[src/rtl/control_unit.sv]
// control_unit: multicycle CPU sequencer; decodes ir[31:27] with con_ff/stop and drives mem_ctl, gp_ctl, in_ctl, out_ctl, alu_op, run, step
module control_unit #(
  parameter logic [4:0] ADD_OP = 5'b00011,
  parameter logic [4:0] NOP_OP = 5'b11010
) (
  input  logic        clk,
  input  logic        clr,
  input  logic [31:0] ir,
  input  logic        con_ff,
  input  logic        stop,
  output logic [1:0]  mem_ctl,
  output logic [5:0]  gp_ctl,
  output logic [10:0] in_ctl,
  output logic [7:0]  out_ctl,
  output logic [4:0]  alu_op,
  output logic        run,
  output logic [3:0]  step
);
  typedef enum logic [3:0] {
    T0 = 4'd0, T1 = 4'd1, T2 = 4'd2, T3 = 4'd3, T4 = 4'd4, T5 = 4'd5, T6 = 4'd6, T7 = 4'd7,
    HALT = 4'd14, RESET = 4'd15
  } state_t;
  state_t state_q, state_d, fin;
  logic [4:0] op;
  logic t0, t1, t2, t3, t4, t5, t6, t7, last, add_f, ir_unused;
  logic rd, wr, gra, grb, grc, rin, rout, ba_out;
  logic mar_in, mdr_in, hi_in, lo_in, y_in, z_in, pc_in, ir_in, inc_pc, oport_in, conn_in;
  logic hi_out, lo_out, zlo_out, zhi_out, mdr_out, c_out, iport_out, pc_out;
  assign op = ir[31:27];
  assign ir_unused = ^ir[26:0];
  assign {t0, t1, t2, t3, t4, t5, t6, t7} = {state_q == T0, state_q == T1, state_q == T2, state_q == T3,
                                             state_q == T4, state_q == T5, state_q == T6, state_q == T7};
  always_ff @(posedge clk) state_q <= clr ? RESET : state_d;
  always_comb begin
    {rd, wr, gra, grb, grc, rin, rout, ba_out} = '0;
    {mar_in, mdr_in, hi_in, lo_in, y_in, z_in, pc_in, ir_in, inc_pc, oport_in, conn_in} = '0;
    {hi_out, lo_out, zlo_out, zhi_out, mdr_out, c_out, iport_out, pc_out} = '0;
    fin = T2;
    add_f = 1'b0;
    case (op) inside
      [5'd3:5'd11]: begin
        fin = T5;
        grb = t3; rout = t3 | t4; y_in = t3;
        grc = t4; z_in = t4;
        zlo_out = t5; gra = t5; rin = t5;
      end
      [5'd12:5'd14]: begin
        fin = T5;
        grb = t3; rout = t3; y_in = t3;
        c_out = t4; z_in = t4;
        zlo_out = t5; gra = t5; rin = t5;
      end
      [5'd0:5'd2]: begin
        fin = op[0] ? T5 : T7;
        grb = t3; ba_out = t3; y_in = t3;
        c_out = t4; z_in = t4; add_f = t4;
        zlo_out = t5; mar_in = ~op[0] & t5;
        gra = op[0] ? t5 : op[1] ? t6 : t7;
        rin = op[0] ? t5 : ~op[1] & t7;
        rd = ~op[1] & ~op[0] & t6;
        mdr_in = ~op[0] & t6;
        rout = op[1] & t6;
        mdr_out = ~op[1] & ~op[0] & t7;
        wr = op[1] & t7;
      end
      [5'd15:5'd16]: begin
        fin = T6;
        gra = t3; rout = t3 | t4; y_in = t3;
        grb = t4; z_in = t4;
        zlo_out = t5; lo_in = t5;
        zhi_out = t6; hi_in = t6;
      end
      [5'd17:5'd18]: begin
        fin = T4;
        grb = t3; rout = t3; z_in = t3;
        zlo_out = t4; gra = t4; rin = t4;
      end
      5'd19: begin
        fin = T6;
        gra = t3; rout = t3; conn_in = t3;
        pc_out = t4; y_in = t4;
        c_out = t5; z_in = t5; add_f = t5;
        zlo_out = t6 & con_ff; pc_in = t6 & con_ff;
      end
      5'd20: begin
        fin = T3;
        gra = t3; rout = t3; pc_in = t3;
      end
      5'd21: begin
        fin = T4;
        pc_out = t3; grb = t3; rin = t3;
        gra = t4; rout = t4; pc_in = t4;
      end
      5'd22: begin
        fin = T3;
        iport_out = t3; gra = t3; rin = t3;
      end
      5'd23: begin
        fin = T3;
        gra = t3; rout = t3; oport_in = t3;
      end
      5'd24: begin
        fin = T3;
        hi_out = t3; gra = t3; rin = t3;
      end
      5'd25: begin
        fin = T3;
        lo_out = t3; gra = t3; rin = t3;
      end
      default: ;
    endcase
    if (t0) begin
      pc_out = 1'b1; mar_in = 1'b1; inc_pc = 1'b1; z_in = 1'b1;
    end
    if (t1) begin
      zlo_out = 1'b1; pc_in = 1'b1; rd = 1'b1; mdr_in = 1'b1;
    end
    if (t2) begin
      mdr_out = 1'b1; ir_in = 1'b1;
    end
    alu_op = (t3 | t4 | t5 | t6 | t7) ? (add_f ? ADD_OP : op) : NOP_OP;
    last = run && state_q >= fin;
    state_d = state_q == RESET ? T0 :
              state_q == HALT ? HALT :
              !last ? state_t'(state_q + 4'd1) :
              (stop || op == 5'd27) ? HALT : T0;
  end
  assign run = state_q <= T7;
  assign step = state_q;
  assign mem_ctl = {rd, wr};
  assign gp_ctl = {gra, grb, grc, rin, rout, ba_out};
  assign in_ctl = {mar_in, mdr_in, hi_in, lo_in, y_in, z_in, pc_in, ir_in, inc_pc, oport_in, conn_in};
  assign out_ctl = {hi_out, lo_out, zlo_out, zhi_out, mdr_out, c_out, iport_out, pc_out};
endmodule

[config.mk]
export PLATFORM = ihp-sg13g2
export DESIGN_NAME = control_unit
export DESIGN_NICKNAME = d
export VERILOG_FILES = /design/src/rtl/control_unit.sv
export SDC_FILE = /design/constraint.sdc
export NUM_CORES = 1
export LEC_CHECK = 0
export CAP_MARGIN = 20
export CORE_AREA = 20 20 83 86
export DETAILED_ROUTE_END_ITERATION = 10
export DIE_AREA = 0 0 103 106
export DONT_BUFFER_PORTS = 1
export PLACE_DENSITY_LB_ADDON = 0.1
export RECOVER_POWER = 50
export SKIP_CTS_REPAIR_TIMING = 1
export SYNTH_ARGS = -nofsm -noshare
export SYNTH_HDL_FRONTEND = slang
export SYNTH_SLANG_ARGS = --single-unit
[constraint.sdc]
create_clock -name clk -period 2.04 [get_ports clk]
set_clock_uncertainty 0.15 [all_clocks]
set_input_delay 0.306 -clock clk [delete_from_list [all_inputs] [get_ports clk]]
set_output_delay 0.306 -clock clk [all_outputs]
set_load 0.01 [all_outputs]
* Word level (Yosys, flattened, before mapping)
Cells that the tools add are included.
** Word-level totals
- Word-level logic and storage cells :: 237
- Bits in registers :: 4
- Output and inout port bits :: 37
- Input bits :: 36
** Operators by class
- Reduce and logical (&&, ||, !) cells :: 8
- Order comparisons :: 12
- $add $sub $neg :: 1
- Bitwise logic cells :: 15
- Mux-type cells :: 183
- Equality and inequality tests :: 17
** Operator list (number)
- 1-bit two-way mux :: 165
- 4-bit two-way mux :: 15
- 5-bit equality test, second input constant :: 8
- 4-bit by 3-bit equality test with 1-bit output, second input constant :: 4
- 5-bit by 4-bit greater-or-equal comparator with 1-bit output, second input constant :: 2
- 5-bit by 4-bit less-or-equal comparator with 1-bit output, second input constant :: 2
- 5-bit less-or-equal comparator, second input constant :: 2
- 5-bit two-way mux :: 2
- 1-bit AND :: 9
- 4-bit by 2-bit equality test with 1-bit output, second input constant :: 2
- 4-bit equality test, second input constant :: 2
- 1-bit logical AND :: 6
- 5-bit by 1-bit greater-or-equal comparator with 1-bit output, second input constant :: 1
- 5-bit by 2-bit greater-or-equal comparator with 1-bit output, second input constant :: 1
- 5-bit greater-or-equal comparator, second input constant :: 1
- 5-bit by 2-bit less-or-equal comparator with 1-bit output, second input constant :: 1
- 4-bit by 1-bit adder with 4-bit output, second input constant :: 1
- 4-bit by 1-bit equality test with 1-bit output, second input constant :: 1
- 4-bit greater-or-equal comparator :: 1
- 4-bit by 3-bit less-or-equal comparator with 1-bit output, second input constant :: 1
- 4-bit zero test :: 1
- 1-bit bitwise OR :: 4
- 2-bit two-way mux :: 1
- 1-bit inverter :: 2
- 1-bit logical OR :: 1

* Longest topological paths before layout
- Word-level depth :: 18
- Gate-level depth with buffers :: 8
- Depth with buffers taken out :: 6

* Worst setup path after synthesis
OpenSTA, ideal clock, no wires.
- Path type :: input to output
- From :: in ir[27]
- To :: out gp_ctl[5]
- Path slack :: 0.430 ns
- Required time :: 1.584 ns
- Arrival :: 1.154 ns
- Cell stages on the path :: 8
- Buffers on the path :: 3
- Cells stage by stage :: buf_8 dlygate4sd1_1 nor2_1 a22oi_1 nand3b_1 nand3_1 or4_1 buf_1
** Between the ends
- Cells in the longest elaborated chain, start to end :: 13
- Elaborated cells between the ends (all ways) :: 35
- Classes of those cells :: order compare: 10; eq/ne: 7; mux: 13; reduce/logical: 5
** RTL lines
- from (decl) :: RTL line 8 : input logic [31:0] ir,
- 5-bit equality test (no line)
- 1-bit two-way mux (11 in a row) :: RTL line 40 : case (op) inside
- 1-bit two-way mux (*) :: RTL line 40
- to (decl) :: RTL line 12 : output logic [5:0] gp_ctl,
Every way passes the cells marked *; elsewhere a longest branch is shown, timed or not.

* Worst setup path after layout
- From :: reg state_q[1], in the netlist step[1]
- To :: out gp_ctl[2]
** Between the ends
- Cells in the longest elaborated chain, start to end :: 13
- Elaborated cells between the ends (all ways) :: 18
- Classes of those cells :: eq/ne: 4; mux: 13; bitwise: 1
** RTL lines
- from (decl) :: RTL line 23 : state_t state_q, state_d, fin;
- from (signal assigned) :: RTL line 33 : always_ff @(posedge clk) state_q <= clr ? RESET : state_d;
- 4-bit by 2-bit equality test with 1-bit output :: RTL line 31 : assign {t0, t1, t2, t3, t4, t5, t6, t7} = {state_q == T0, state_q == T1, state_q == T2, state_q == T3,
- 1-bit two-way mux (11 in a row) :: RTL line 40
- 1-bit two-way mux (*) :: RTL line 40
Marks and branches as above.

==> impl_results.html <==
<table>
<tr><th>Metric</th><th>Value</th></tr>
<tr><th colspan="2">Run status</th></tr>
<tr><td>Status</td><td>finished clean</td></tr>
<tr><th colspan="2">Die</th></tr>
<tr><td>Initial cell density of the core</td><td>56.5%</td></tr>
<tr><td>Die extent in x</td><td>103 um</td></tr>
<tr><td>Overall die area</td><td>10,900 um2</td></tr>
<tr><td>I/O pin count</td><td>73</td></tr>
<tr><td>DIE HEIGHT</td><td>106 um</td></tr>
<tr><td>Tap Cells</td><td>0</td></tr>
<tr><td>Core area</td><td>3770 um2</td></tr>
<tr><td># rows</td><td>16</td></tr>
<tr><th colspan="2">Timing</th></tr>
<tr><td>RSZ-0062 raised after global routing</td><td>no</td></tr>
<tr><td>Tightest Pin Transition</td><td>446 ps</td></tr>
<tr><td>Remaining max-slew budget at the tightest pin</td><td>82.2%</td></tr>
<tr><td>Number of pins with negative max-slew slack in the final report</td><td>0</td></tr>
<tr><td>Share of the cycle needed by the critical path after routing</td><td>87.7%</td></tr>
<tr><td>PnR worst setup slack</td><td>250 ps</td></tr>
<tr><td># setup viols final</td><td>0</td></tr>
<tr><td>Final-layout setup total negative slack</td><td>0 ps</td></tr>
<tr><td>Top achievable clock speed</td><td>559 MHz</td></tr>
<tr><td>Final Hold Vio Count</td><td>0</td></tr>
<tr><td>Final period demand of the worst path</td><td>1790 ps</td></tr>
<tr><td>Pins over their fanout limit</td><td>0</td></tr>
<tr><th colspan="2">Global routing</th></tr>
<tr><td>Vias in the first global route</td><td>1,132</td></tr>
<tr><td>GR Layer Usage Metal3</td><td>9.15%</td></tr>
<tr><td>Global routing usage on Metal4</td><td>0%</td></tr>
<tr><td>Largest net degree at the start of global routing</td><td>23</td></tr>
<tr><td>Most used routing layer</td><td>Metal2</td></tr>
<tr><td>Sum of overflow across all layers after global routing</td><td>0</td></tr>
<tr><td>Overall routing resource usage</td><td>6.08%</td></tr>
<tr><td>Metal2 Resource Use GR</td><td>16.2%</td></tr>
<tr><td>Global-route wire length before repair</td><td>7.44 mm</td></tr>
<tr><td>Number of antenna violations at the first check in global routing</td><td>0</td></tr>
<tr><th colspan="2">Place</th></tr>
<tr><td>Routability cong.</td><td>0.533</td></tr>
<tr><td>HPWL after DPL</td><td>4.14 mm</td></tr>
<tr><td>Place WS</td><td>403 ps</td></tr>
<tr><td>Count of input and output buffers</td><td>0</td></tr>
<tr><td>Cell area after placement</td><td>1760 um2</td></tr>
<tr><th colspan="2">Drt</th></tr>
<tr><td>DRT Wirelength</td><td>4.95 mm</td></tr>
<tr><td>Wire length on Metal3</td><td>2.21 mm</td></tr>
<tr><td>Vias after detailed routing</td><td>1,185</td></tr>
<tr><td>Metal2 Wirelength</td><td>2.46 mm</td></tr>
<tr><td>Routed len/inst</td><td>28.5 um</td></tr>
<tr><td>Antenna-violating nets left</td><td>0</td></tr>
<tr><td>Length of the first detailed-routing pass in iterations</td><td>4</td></tr>
<tr><td>Number of design rule violations left after detail routing</td><td>0</td></tr>
<tr><td>Via count normalized by instance count</td><td>6.81</td></tr>
<tr><td>Violation count after the first detailed-route iteration</td><td>100</td></tr>
<tr><td>Metal4 Routed Length</td><td>283 um</td></tr>
<tr><th colspan="2">Worst setup path</th></tr>
<tr><td>Critical Path RT</td><td>1580 ps</td></tr>
<tr><td>Kind of end point of the critical path</td><td>primary output</td></tr>
<tr><td>Crit-path max FO</td><td>7</td></tr>
<tr><td>Worst path slowest cell</td><td>sg13g2_dfrbpq_1</td></tr>
<tr><td>CP cell instances</td><td>buf_1, nand2_2, nor2b_1, nand3_1, nor2_1, or2_1</td></tr>
<tr><td>Worst-case register-to-register setup slack</td><td>540 ps</td></tr>
<tr><td>Startpoint kind of the worst setup timing path</td><td>register</td></tr>
<tr><td>Beginning of the worst register-to-register path</td><td>step[2]$_SDFF_PP1_</td></tr>
<tr><td>Number of cell instances on the worst register-to-register path</td><td>6</td></tr>
<tr><td>Crit path arrival time</td><td>1330 ps</td></tr>
<tr><td>CP delay by family, top</td><td>simple AND/OR/NAND/NOR gates</td></tr>
<tr><td>CP peak stage delay</td><td>250 ps</td></tr>
<tr><td>Sum of buffers and inverters on the critical path</td><td>1</td></tr>
<tr><td>Critical Setup Path Class</td><td>reg2out</td></tr>
<tr><td>Reg-to-reg critical path endpoint</td><td>step[1]$_SDFF_PP1_</td></tr>
<tr><th colspan="2">Power and ir drop</th></tr>
<tr><td>Leakage dissipation</td><td>125 nW</td></tr>
<tr><td>Power density cells</td><td>315 nW/um2</td></tr>
<tr><td>Max VDD drop</td><td>3160 uV</td></tr>
<tr><th colspan="2">CTS</th></tr>
<tr><td>Clock Tree Root</td><td>sg13g2_buf_2</td></tr>
<tr><td>TritonCTS clock tree</td><td>built</td></tr>
<tr><td>Buffer levels on the longest clock path</td><td>2</td></tr>
<tr><td>Sink Count</td><td>4</td></tr>
<tr><td>Clock transition at the registers of the reported paths</td><td>30 ps</td></tr>
<tr><td>Inserted Clock Buffers</td><td>3</td></tr>
<tr><td>Clk Latency, worst-skew pair</td><td>130 ps</td></tr>
<tr><td>Max H-tree Level</td><td>1</td></tr>
<tr><th colspan="2">Layout</th></tr>
<tr><td>Number of flip-flops in the largest register</td><td>4</td></tr>
<tr><td>Fraction of final layout cells sized beyond drive strength 1</td><td>8.05%</td></tr>
<tr><td>Most frequent cells in the layout</td><td>sg13g2_nor2_1 (24), sg13g2_nand3_1 (16), sg13g2_a21oi_1 (14), sg13g2_nand2b_1 (13), sg13g2_nand2_1 (13)</td></tr>
<tr><td>Synth-to-layout area growth</td><td>-17.1%</td></tr>
<tr><td>Total non-filler cell area in the finished layout</td><td>1770 um2</td></tr>
<tr><td>Diodes inserted</td><td>0</td></tr>
<tr><td>Nets@finish</td><td>212</td></tr>
<tr><td>Most common cell after layout, fill and taps aside</td><td>sg13g2_nor2_1</td></tr>
<tr><th colspan="2">Synthesis</th></tr>
<tr><td>Basic-gate share of the synthesized area counting and, or, nand and nor cells</td><td>45.5%</td></tr>
<tr><td>Fraction of the yosys area taken by sequential cells</td><td>9.18%</td></tr>
<tr><td>Library cells used by synthesis</td><td>38</td></tr>
<tr><td>Post-synthesis average cell area</td><td>10.8 um2</td></tr>
<tr><td>Xor/xnor cell area share of the yosys netlist</td><td>0.680%</td></tr>
<tr><td>Cells after synthesis</td><td>198</td></tr>
<tr><td>Compound-Gate Fraction of Synth Area</td><td>19.8%</td></tr>
<tr><td>Flip-flop and latch count after synthesis</td><td>4</td></tr>
<tr><td>Cell area after synthesis</td><td>2130 um2</td></tr>
<tr><td>Multiplexer share of the synthesized area</td><td>1.70%</td></tr>
<tr><td>Warnings from Yosys</td><td>1</td></tr>
<tr><td>Largest family of logic cells by synthesized area</td><td>simple AND/OR/NAND/NOR gates</td></tr>
<tr><th colspan="2">Worst hold path</th></tr>
<tr><td>HP Start</td><td>clr</td></tr>
<tr><td>Worst hold path endpoint</td><td>step[0]$_SDFF_PP1_</td></tr>
<tr><td>Min-Delay Path Depth</td><td>1</td></tr>
<tr><td>Hold/Removal Path Class</td><td>in2reg</td></tr>
<tr><th colspan="2">Flow run</th></tr>
<tr><td>MaxCap Viol Count</td><td>0</td></tr>
</table>
[stage by stage]
step	hold WS (ps)	std cells	total power [mW]	utilization (%)
6_report	126	174	0.557	46.9
5_1_grt	122	174	0.605	46.9
4_1_cts	125	174	0.563	47.3
3_5_place_dp	260	171	0.517	46.5
3_3_place_gp	261	171	0.512	46.5
2_1_floorplan	253	201	0.508	-
[synthesized netlist by cell type]
| cell | instances | area [um2] |
|---|---|---|
| sg13g2_nand3_1 | 16 | 145 |
| sg13g2_nand3b_1 | 2 | 25.4 |
| sg13g2_a21oi_1 | 14 | 127 |
| sg13g2_nor2b_1 | 7 | 63.5 |
| sg13g2_and3_1 | 1 | 12.7 |
| sg13g2_a22oi_1 | 7 | 75.9 |
| sg13g2_or4_1 | 1 | 14.5 |
| sg13g2_tiehi | 1 | 7.26 |
| sg13g2_or2_1 | 6 | 54.4 |
| sg13g2_o21ai_1 | 9 | 81.6 |
| sg13g2_dlygate4sd1_1 | 1 | 14.5 |
| sg13g2_nand2b_2 | 2 | 29.0 |
| sg13g2_inv_2 | 1 | 7.26 |
| sg13g2_xor2_1 | 1 | 14.5 |
| sg13g2_nand2_2 | 1 | 10.9 |
| sg13g2_and2_2 | 2 | 21.8 |
| sg13g2_a21o_1 | 4 | 50.8 |
| sg13g2_nand2_1 | 13 | 94.3 |
| sg13g2_a21o_2 | 1 | 14.5 |
| sg13g2_buf_1 | 29 | 210 |
| sg13g2_nor2b_2 | 2 | 25.4 |
| sg13g2_nor3_1 | 4 | 36.3 |
| sg13g2_nand2b_1 | 13 | 118 |
| sg13g2_a221oi_1 | 4 | 58.1 |
| sg13g2_nor4_1 | 1 | 10.9 |
| sg13g2_or2_2 | 1 | 10.9 |
| sg13g2_nor3_2 | 1 | 16.3 |
| sg13g2_buf_16 | 2 | 90.7 |
| sg13g2_and2_1 | 7 | 63.5 |
| sg13g2_dfrbpq_1 | 4 | 196 |
| sg13g2_nand4_1 | 2 | 21.8 |
| sg13g2_and4_1 | 1 | 14.5 |
| sg13g2_inv_1 | 4 | 21.8 |
| sg13g2_mux2_1 | 2 | 36.3 |
| sg13g2_nor2_2 | 2 | 21.8 |
| sg13g2_nor2_1 | 22 | 160 |
| sg13g2_a21oi_2 | 1 | 14.5 |
| sg13g2_buf_8 | 6 | 142 |
[worst max-delay path by stage]
stage | endpoint | depth (start not counted) | start | slack (ps)
final | gp_ctl[2] | 6 | step[1]$_SDFF_PP1_ | 250
after global routing | gp_ctl[2] | 6 | step[1]$_SDFF_PP1_ | 120
after CTS | gp_ctl[2] | 6 | step[1]$_SDFF_PP1_ | 250
after detailed placement | in_ctl[5] | 6 | ir[27] | 400
after global placement | gp_ctl[2] | 6 | step[1]$_SDFF_PP1_ | 400
after floorplan | gp_ctl[5] | 8 | ir[27] | 430
[per-layer routing]
metal	vias up	share of wire, %
Metal5	-	0
Metal4	0	5.7
Metal3	47	45
Metal2	538	50
Metal1	600	-
[kinds of logic after synthesis]
family | count (synthesis)
flip-flops | 4
multiplexers | 2
AO/OA/AOI/OAI | 40
other | 1
XOR/XNOR | 1
AND/OR/NAND/NOR | 107
buffers and inverters | 43
[power by group]
group          switching (mW)  internal (mW)
Sequential             0.0435          0.148
Clock                  0.0167         0.0286
Combinational           0.184          0.137
[final cells by class]
| class | instances | area (um2) |
|---|---|---|
| repair buffers | 8 | 58.1 |
| multi-input cells | 150 | 1430 |
| tie cells | 4 | 29.0 |
| clock buffers | 3 | 27.2 |
| fillers | 270 | 2000 |
| inverters | 5 | 29.0 |
| flip-flops and latches | 4 | 196 |
Power figures use the tool's default switching activity.
